<file path="config.mk">
export PLATFORM = asap7
export DESIGN_NAME = serial_subtractor_32bit
export DESIGN_NICKNAME = d
export VERILOG_FILES = /design/src/rtl/serial_subtractor_32bit.sv
export SDC_FILE = /design/constraint.sdc
export NUM_CORES = 1
export LEC_CHECK = 0
export BUFFER_PORTS_ARGS = -buffer_cell BUFx2_ASAP7_75t_R
export CAP_MARGIN = 20
export CORE_MARGIN = 1
export CORE_UTILIZATION = 58
export CORNER = WC
export DETAILED_ROUTE_END_ITERATION = 10
export PLACE_DENSITY_LB_ADDON = 0.1
export SYNTH_ARGS = -nofsm -noshare
export SYNTH_HDL_FRONTEND = slang
export SYNTH_SLANG_ARGS = --single-unit
</file>
<file path="constraint.sdc">
# times in ps, capacitances in fF
create_clock -name clk -period 400 [get_ports clk]
set_input_delay 100 -clock clk [delete_from_list [all_inputs] [get_ports clk]]
set_output_delay 100 -clock clk [all_outputs]
set_load 1 [all_outputs]
</file>
<file path="src/rtl/serial_subtractor_32bit.sv">
// Bit-serial two's-complement subtractor: in1 - in2 - b_in, one bit per clock,
// LSB first, through a single full-adder cell behind a start/done handshake.
module serial_subtractor_32bit #(
    parameter int WIDTH = 32
) (
    input  logic             clk,
    input  logic             rst_n,
    input  logic             start,
    input  logic [WIDTH-1:0] in1,
    input  logic [WIDTH-1:0] in2,
    input  logic             b_in,
    output logic             busy,
    output logic             done,
    output logic [WIDTH-1:0] diff,
    output logic             b_out,
    output logic             overflow
);

    localparam int CW = $clog2(WIDTH) + 1;

    localparam logic [1:0] S_IDLE = 2'd0;
    localparam logic [1:0] S_RUN  = 2'd1;
    localparam logic [1:0] S_DONE = 2'd2;

    logic [1:0]       r_state;
    logic [WIDTH-1:0] r_a;
    logic [WIDTH-1:0] r_b;
    logic [WIDTH-1:0] r_r;
    logic             r_carry;
    logic [CW-1:0]    r_cnt;

    logic w_accept;
    logic w_last;
    logic w_bn;
    logic w_sum;
    logic w_cout;

    assign w_accept = start & (r_state != S_RUN);
    assign w_last   = (r_cnt == CW'(WIDTH - 1));

    // Subtraction as addition of the inverted subtrahend
    assign w_bn   = ~r_b[0];
    assign w_sum  = r_a[0] ^ w_bn ^ r_carry;
    assign w_cout = (r_a[0] & w_bn) | (r_carry & (r_a[0] ^ w_bn));

    assign busy = (r_state == S_RUN);
    assign done = (r_state == S_DONE);

    always_ff @(posedge clk or negedge rst_n) begin
        if (!rst_n) begin
            r_state  <= S_IDLE;
            r_a      <= '0;
            r_b      <= '0;
            r_r      <= '0;
            r_carry  <= 1'b0;
            r_cnt    <= '0;
            diff     <= '0;
            b_out    <= 1'b0;
            overflow <= 1'b0;
        end else begin
            case (r_state)
                S_IDLE, S_DONE: begin
                    if (w_accept) begin
                        r_a     <= in1;
                        r_b     <= in2;
                        r_carry <= ~b_in;
                        r_cnt   <= '0;
                        r_state <= S_RUN;
                    end else begin
                        r_state <= S_IDLE;
                    end
                end
                S_RUN: begin
                    r_r     <= {w_sum, r_r[WIDTH-1:1]};
                    r_carry <= w_cout;
                    r_a     <= r_a >> 1;
                    r_b     <= r_b >> 1;
                    r_cnt   <= r_cnt + CW'(1);
                    // On the MSB cycle r_a[0]/r_b[0] hold the operand sign bits
                    if (w_last) begin
                        diff     <= {w_sum, r_r[WIDTH-1:1]};
                        b_out    <= ~w_cout;
                        overflow <= (r_a[0] ^ r_b[0]) & (w_sum ^ r_a[0]);
                        r_state  <= S_DONE;
                    end
                end
                default: r_state <= S_IDLE;
            endcase
        end
    end

endmodule
</file>
==> results.json, run 1 <==
{
  "clk-insertion-delay-late_ps": 121,
  "max_freq_mhz": 2280,
  "numCtsBuffers": 17,
  "die_y_um": 14.5,
  "crit_type": "reg2out",
  "cts_tree": "built",
  "startpoint_type": "flip-flop",
  "hold_ws_ps": 6.77,
  "r2r-end": "r_b[31]",
  "grt_pass1_vias": 6037,
  "grt_use_m3_pct": 20.1,
  "synthCells": 584,
  "drc_errors": 0,
  "max_slew_margin_pct": 38.4,
  "end_kind": "primary output",
  "core_area_um2": 155,
  "fin_ws_ps": -37.7,
  "syn_to_final_growth_pct": 23.4,
  "rsz0062_at_grt": "yes",
  "ys_warn_count": 1,
  "cp.required_ps": 300,
  "clock_sinks": 138,
  "antenna_cells": 0,
  "die_width_um": 14.5,
  "maxSlewViolCount": 0,
  "busiest_layer": "M2",
  "critPathMaxFanout": 4,
  "overflow": 0,
  "layout_common_cells": "DFFASRHQNx1, TIEHIx1, BUFx2",
  "grt_util_m2_pct": 22.5,
  "root_buffer": "BUFx4",
  "max_cap_violations": 0,
  "final_area_um2": 112,
  "clock_skew_ps": 7.31,
  "finalSetupViolCount": 55,
  "grtUsagem4_pct": 4.24,
  "clockBufferDepth": 2,
  "port_buffers": 103,
  "drtAntennaViolNets": 0,
  "arrival_ps": 338,
  "r2r_cells": 7,
  "vias_per_cell": 6.90,
  "ctsHtreeMaxLevel": 4,
  "multi_input_area_um2": 29.9,
  "drive_gt1_share_pct": 22.4,
  "place_area_um2": 106,
  "syn_avg_cell_area_um2": 0.156,
  "synthDistinctLibCells": 27,
  "syn-cell-area_um2": 91.2,
  "r2r_slack_ps": -34,
  "regArea_um2": 52.3,
  "hpwl_um": 1160,
  "dr_total_vias": 6452,
  "drt_iter0_drc": 196,
  "grt_pass1_wl_um": 2820,
  "drt-wirelength-per-cell_um": 1.86,
  "clk_pin_slew_ps": 21,
  "io_pins": 104,
  "synth-seq-cells": 138,
  "power.density_nw_per_um2": 13100,
  "layout.nets": 902,
  "finalHoldViolations": 0,
  "status": "finished, violations left",
  "ys_seq_area_share_pct": 57.4,
  "period_needed_ps": 438,
  "ir_worst_vdd_mv": 3.72,
  "grt_max_degree": 64,
  "final.period_utilization_pct": 109,
  "fp.dieArea_um2": 211,
  "floorplan.initialDensity_pct": 58.8,
  "tightest_slew_ps": 197,
  "hp-class": "in2async",
  "gp_congestion": 0.556,
  "placementRows": 46,
  "track_usage_pct": 10.2,
  "drt_first_pass_iters": 5,
  "failed_checks": "setup timing",
  "cellLeakagePower_nw": 1080,
  "r2r_start": "r_state[0]",
  "fillers": 836,
  "drt-total-wl_um": 1740
}
## kinds of logic after synthesis
family                     after synthesis  synth area share, %
AOI/OAI and AO/OA                      203                 23.7
xor gates and xnor gates                 1                0.176
adders and majority gates                1                0.224
buffers and inverters                  154                 9.85
DFF                                    138                 57.4
other                                    1               0.0480
and+or+nand+nor                         86                 8.64
## flip-flops by register name, summed over array words and instances (netlist names)
signal	count
r_state	2
r_b	32
r_r	31
b_out	1
r_a	32
diff	32
overflow	1
r_cnt	6
r_carry	1
## per-stage QoR
step | setup slack (ps) | std cells | power (mW) | util (%) | setup TNS (ps)
after floorplan | 30.3 | 721 | 1.05 | - | 0
after detailed placement | 21.1 | 891 | 1.15 | 68.1 | 0
after CTS | -37.9 | 927 | 1.45 | 71.7 | -79.3
after global routing | -52.4 | 935 | 1.53 | 72.6 | -1742
after global placement | 26.9 | 891 | 1.14 | 68.1 | 0
final | -37.7 | 935 | 1.48 | 72.6 | -1289
## what timing repair did
item                                   4_1_cts  5_1_grt
endpoints found under the hold margin       53        0
hold buffers                                 1        0
setup buffers                                6        4
pin swaps                                    0        0
resized for setup                            7       20
gates cloned                                 0        4
setup endpoints to repair                    2       68
## per-layer routing
layer / wire length (µm) / share of wire, % / up-vias
M6: 1 / 0.058 / 2
M5: 56 / 3.2 / 3
M2: 590 / 34 / 3524
M3: 863 / 50 / 491
M1: - / - / 2370
M4: 224 / 13 / 62
M7: 0 / 0 / -
## critical path: stages (launching register included)
cell	delay [ps]
DFFASRHQNx1	124
INVx2	34
AND2x4	36
BUFx6f	22
## worst max-delay path by stage
stage	from	to	slack, ps	cells after the start
after floorplan	r_cnt[0]	diff[21]	30	5
after detailed placement	r_state[0]	r_a[5]	21	5
after global placement	r_state[1]	r_cnt[1]	27	4
final	r_state[1]	done	-38	3
after CTS	r_state[0]	done	-38	3
after global routing	r_state[1]	done	-52	3
## cells in the mapped netlist
| cell type | n | share of area, % |
|---|---|---|
| OR3x1 | 2 | 0.19 |
| DFFASRHQNx1 | 138 | 57 |
| OA211x2 | 1 | 0.13 |
| XOR2x2 | 1 | 0.18 |
| INVx4 | 1 | 0.096 |
| AOI21x1 | 63 | 8.1 |
| BUFx12f | 3 | 0.86 |
| AND2x2 | 4 | 0.38 |
| NAND2x2 | 1 | 0.16 |
| BUFx6f | 1 | 0.16 |
| TIEHIx1 | 1 | 0.048 |
| BUFx3 | 8 | 0.77 |
| AND3x1 | 66 | 6.3 |
| INVx2 | 1 | 0.064 |
| BUFx2 | 37 | 3.0 |
| OAI21x1 | 2 | 0.26 |
| NOR2x2 | 1 | 0.16 |
| AND5x2 | 1 | 0.32 |
| OR2x2 | 1 | 0.096 |
| OA21x2 | 3 | 0.34 |
| NAND2x1 | 4 | 0.38 |
| INVx1 | 103 | 4.9 |
| AO21x1 | 70 | 6.7 |
| NOR2x1 | 4 | 0.38 |
| FAx1 | 1 | 0.22 |
| OR4x1 | 2 | 0.22 |
| AO32x1 | 64 | 8.2 |
## area by class of cell
class,count,share of cell area (%)
clock buffers,28,4.21
flip-flops and latches,138,46.5
clock inverters,1,0.0648
multi-input cells,291,26.6
inverters,105,4.16
well taps,92,2.38
repair buffers,142,10.7
tie cells,138,5.37
## power breakdown
part	total (mW)	internal [mW]	switching, mW
registers	0.622	0.530	0.0916
clock network	0.298	0.186	0.113
logic	0.556	0.292	0.264
Note: power is estimated with default switching activity, not from simulation.
==> run 2, diff against run 1 <==
==> constraint.sdc (replaced) <==
# times in ps, capacitances in fF
create_clock -name clk -period 400 [get_ports clk]
set_input_delay 80 -clock clk [delete_from_list [all_inputs] [get_ports clk]]
set_output_delay 80 -clock clk [all_outputs]
set_load 1 [all_outputs]
==> results.json, run 2 (synthesis results as in run 1) <==
{
  "port_buffers": 103,
  "grt_pass1_wl_um": 2780,
  "grt_pass1_vias": 6083,
  "io_pins": 104,
  "place_area_um2": 106,
  "placedCellCount": 892,
  "drt-total-wl_um": 1690,
  "root_buffer": "BUFx4",
  "tightest_slew_ps": 204,
  "r2r_slack_ps": -13,
  "numCtsBuffers": 17,
  "r2r_start": "r_state[0]",
  "antenna_cells": 0,
  "floorplan.initialDensity_pct": 58.8,
  "critPathMaxFanout": 2,
  "drt-wirelength-per-cell_um": 1.81,
  "max_freq_mhz": 2410,
  "slowest_stage": "DFFASRHQNx1",
  "die_y_um": 14.5,
  "ir_worst_vdd_mv": 4.45,
  "status": "finished, violations left",
  "clk-insertion-delay-late_ps": 125,
  "utilization_pct": 72.6,
  "drive_gt1_share_pct": 22.1,
  "maxSlewViolCount": 0,
  "finalHoldViolations": 0,
  "m3WireLength_um": 839,
  "wl_m2_um": 557,
  "reg_top3": "diff (32), r_a (32), r_b (32)",
  "core_area_um2": 155,
  "final.period_utilization_pct": 104,
  "clockBufferDepth": 2,
  "post-place-ws_ps": 15.0,
  "drt_first_pass_iters": 4,
  "track_usage_pct": 9.98,
  "fillers": 807,
  "drc_errors": 0,
  "gp_congestion": 0.575,
  "hold_ws_ps": 8.01,
  "crit_type": "reg2out",
  "die_width_um": 14.5,
  "startpoint_type": "flip-flop",
  "cellLeakagePower_nw": 1070,
  "vias_per_cell": 6.94,
  "final_area_um2": 112,
  "power.density_nw_per_um2": 13100,
  "period_needed_ps": 415,
  "finalSetupViolCount": 52,
  "fp.dieArea_um2": 211,
  "hpwl_um": 1150,
  "max_slew_margin_pct": 36.4,
  "layout.nets": 899,
  "path_cells": "BUFx3 -> AND2x4 -> BUFx6f",
  "hp-class": "in2async",
  "overflow": 0,
  "dr_wl_m4_um": 231,
  "critPathBufInv": 2,
  "cts_tree": "built",
  "cpPeakStageDelay_ps": 110,
  "fin_ws_ps": -14.7,
  "clk_pin_slew_ps": 21,
  "grt_max_degree": 68,
  "failed_checks": "setup timing",
  "fin_cells": 932,
  "ctsHtreeMaxLevel": 4,
  "end_kind": "primary output",
  "drtAntennaViolNets": 0,
  "clock_sinks": 138,
  "syn_to_final_growth_pct": 23.3,
  "critPathLaunch": "r_state[0]",
  "max_cap_violations": 0,
  "drt_iter0_drc": 273,
  "dr_total_vias": 6464,
  "clock_skew_ps": 10.6,
  "cp.required_ps": 320,
  "rsz0062_at_grt": "yes",
  "arrival_ps": 335,
  "layout_common_cells": "DFFASRHQNx1, TIEHIx1, BUFx2",
  "cpLargestDelayFamily": "flip-flops",
  "placementRows": 46
}
## run 2: cell count changes in the layout (fill, tap and decap cells not counted)
cell,change
AND2x2,-1
AND2x4,+1
BUFx10,+1
BUFx4,+1
INVx3,-1
BUFx3,-5
BUFx5,+1
BUFx2,+2
BUFx6f,-5
BUFx8,+3
## run 2: worst paths after layout
kind | to | cells after the start
worst min-delay path | r_r[1] | 3
min in group clk | r_a[17] | 3
worst max-delay path | done | 3
max in group asynchronous | r_r[21] | 3
worst min register to register | diff[16] | 1
worst max register to register | r_a[31] | 7
## run 2: per-stage QoR
step | power, mW | setup TNS [ps]
6_report | 1.48 | -464
5_1_grt | 1.53 | -926
4_1_cts | 1.47 | -139
3_5_place_dp | 1.15 | 0
3_3_place_gp | 1.14 | 0
2_1_floorplan | 1.05 | 0
## run 2: worst register-to-register path, stage by stage, from the launching register on
cell	delay, ps
DFFASRHQNx1	110
BUFx3	44
BUFx2	45
NAND2x2	32
OA21x2	43
BUFx6f	33
BUFx12f	32
AO32x1	38
## run 2: layer usage
metal  part of all wire (%)  vias to the layer above  GRT usage, %
M1                        -                     2364             -
M2                       33                     3507          22.2
M3                       50                      533          19.7
M4                       14                       60          4.13
M5                      3.6                        0          3.19
M6                        0                        0             0
M7                        0                        -             0
## run 2: area by class of cell
cell class / instances / area (µm²) / area share, %
repair buffers: 139 / 11.6 / 10.3
clock buffers: 29 / 5.12 / 4.55
inverters: 105 / 4.68 / 4.16
multi-input cells: 291 / 30.0 / 26.7
flip-flops and latches: 138 / 52.3 / 46.5
tie cells: 138 / 6.04 / 5.37
well taps: 92 / 2.68 / 2.39
## run 2: what timing repair did
item                                   CTS  global route
endpoints found under the hold margin   44             0
pin swaps                                1             2
cloned                                   0             1
setup buffers                            4             1
setup endpoints to repair                2            94
hold buffers                             5             0
## run 2: power by group
| group | total, mW | switching, mW | internal (mW) |
|---|---|---|---|
| logic | 0.545 | 0.260 | 0.285 |
| clock network | 0.313 | 0.112 | 0.201 |
| registers | 0.620 | 0.0904 | 0.530 |
| total | 1.48 | 0.462 | 1.02 |
==> run 3, diff against run 2 <==
--- a/config.mk
+++ b/config.mk
@@ -8,10 +8,12 @@
 export BUFFER_PORTS_ARGS = -buffer_cell BUFx2_ASAP7_75t_R
 export CAP_MARGIN = 20
 export CORE_MARGIN = 1
-export CORE_UTILIZATION = 58
+export CORE_UTILIZATION = 60
 export CORNER = WC
+export CTS_CLUSTER_DIAMETER = 8
 export DETAILED_ROUTE_END_ITERATION = 10
 export PLACE_DENSITY_LB_ADDON = 0.1
+export SETUP_SLACK_MARGIN = 10.0
 export SYNTH_ARGS = -nofsm -noshare
 export SYNTH_HDL_FRONTEND = slang
 export SYNTH_SLANG_ARGS = --single-unit
==> constraint.sdc (replaced) <==
# times in ps, capacitances in fF
create_clock -name clk -period 480 [get_ports clk]
set_input_delay 96 -clock clk [delete_from_list [all_inputs] [get_ports clk]]
set_output_delay 96 -clock clk [all_outputs]
set_load 1 [all_outputs]
==> results.json, run 3 (synthesis results as in run 1) <==
{
  "drt_first_pass_iters": 4,
  "drt-wirelength-per-cell_um": 1.75,
  "drt_iter0_drc": 249,
  "clk_pin_slew_ps": 22,
  "p_sw_share_pct": 31.1,
  "clock_sinks": 138,
  "max_freq_mhz": 2180,
  "max_slew_margin_pct": 20.9,
  "gp_congestion": 0.552,
  "drtAntennaViolNets": 0,
  "p_seq_share_pct": 42.3,
  "drt-total-wl_um": 1610,
  "dr_wl_m4_um": 208,
  "final.period_utilization_pct": 95.4,
  "numCtsBuffers": 17,
  "die_width_um": 14.3,
  "finalHoldViolations": 0,
  "clk-insertion-delay-late_ps": 122,
  "die_y_um": 14.3,
  "end_kind": "primary output",
  "critPathMostFrequentCell": "BUFx2",
  "final.setup.tns_ps": 0,
  "pwr-share-clk_pct": 22.7,
  "core_area_um2": 149,
  "cts_tree": "built",
  "cpLargestDelayFamily": "flip-flops",
  "track_usage_pct": 9.89,
  "ir_worst_vdd_mv": 3.07,
  "cp.required_ps": 384,
  "cellLeakagePower_nw": 1010,
  "cpPeakStageDelay_ps": 114,
  "grt_max_degree": 72,
  "ctsHtreeMaxLevel": 4,
  "startpoint_type": "flip-flop",
  "drive_gt1_share_pct": 20.6,
  "layout_common_cells": "DFFASRHQNx1, TIEHIx1, BUFx2",
  "port_buffers": 103,
  "placementRows": 45,
  "m3WireLength_um": 789,
  "syn_to_final_growth_pct": 21.3,
  "root_buffer": "BUFx4",
  "grt_pass1_vias": 6106,
  "hpwl_um": 1110,
  "crit_type": "reg2out",
  "slowest_stage": "DFFASRHQNx1",
  "p_comb_share_pct": 35.0,
  "power.density_nw_per_um2": 11200,
  "finalSetupViolCount": 0,
  "arrival_ps": 362,
  "floorplan.initialDensity_pct": 61.2,
  "utilization_pct": 74.3,
  "critPathBufInv": 2,
  "dr_total_vias": 6300,
  "status": "finished, final reports clean",
  "fp.dieArea_um2": 205,
  "clockBufferDepth": 2,
  "grt_pass1_wl_um": 2730,
  "rsz0062_at_grt": "yes",
  "overflow": 0,
  "period_needed_ps": 458,
  "vias_per_cell": 6.88,
  "p_int_uw": 849,
  "tightest_slew_ps": 253,
  "hp-class": "in2async",
  "critPathMaxFanout": 7,
  "drc_errors": 0,
  "reg_top3": "diff (32), r_a (32), r_b (32)",
  "antenna_cells": 0,
  "io_pins": 104,
  "layout.nets": 882,
  "fillers": 799,
  "maxSlewViolCount": 0,
  "path_cells": "BUFx2 -> AND2x2 -> BUFx2",
  "p_sw_uw": 383,
  "clock_skew_ps": 8.02,
  "wl_m2_um": 540,
  "max_cap_violations": 0
}
==> run 3: changes by cell type in the layout (fill, tap and decap cells not counted), sizes merged <==
cell  change
BUF      -16
INV       +2
==> run 3: repair_timing <==
item / in CTS / in global routing
gates resized for setup: 0 / 1
endpoints found under the hold margin: 45 / 0
setup buffers: 0 / 1
setup endpoints to repair: 0 / 2
hold buffers: 1 / 0
==> run 3: layout make-up <==
cell class / count / area (µm²) / share of cell area [%]
clock buffers: 30 / 5.54 / 5.01
clock inverters: 2 / 0.146 / 0.132
inverters: 105 / 4.67 / 4.22
multi-input cells: 291 / 29.8 / 27.0
flip-flops and latches: 138 / 52.3 / 47.3
well taps: 90 / 2.62 / 2.37
tie cells: 138 / 6.04 / 5.46
repair buffers: 122 / 9.45 / 8.54
==> run 3: power groups by stage <==
stage / combinational [mW] / sequential (mW) / clock (mW)
2_1_floorplan: 0.361 / 0.514 / 0
5_1_grt: 0.455 / 0.529 / 0.292
6_report: 0.432 / 0.521 / 0.281
3_3_place_gp: 0.419 / 0.524 / 0
3_5_place_dp: 0.428 / 0.527 / 0
4_1_cts: 0.431 / 0.522 / 0.283
==> run 3: layer usage <==
layer  share of wire [%]  global-route usage (%)
M7                     0                       0
M6                     0                       0
M5                   4.1                    3.73
M4                    13                    3.80
M3                    49                    19.2
M2                    34                    22.2
==> run 3: through the flow <==
step / hold slack [ps] / instance area, µm² / total power [mW] / cells / setup slack [ps]
after global routing: 4.11 / 111 / 1.28 / 916 / 6.66
after global placement: 83.2 / 105 / 0.943 / 882 / 76.7
after detailed placement: 83.4 / 105 / 0.955 / 882 / 70.7
final: 8.62 / 111 / 1.23 / 916 / 21.9
after CTS: 8.47 / 111 / 1.24 / 915 / 15.8
after floorplan: 67.8 / 97.2 / 0.875 / 721 / 110
==> run 3: worst paths after layout <==
check,startpoint,to,slack [ps],cells past startpoint
worst max-delay path,r_state[0],done,22,3
worst min-delay path,rst_n,r_a[10],9,2
worst max register to register,r_state[0],r_b[16],56,5
worst min register to register,diff[16],diff[16],83,1
max in group asynchronous,rst_n,r_r[21],306,3
min in group clk,in1[31],r_a[31],11,2
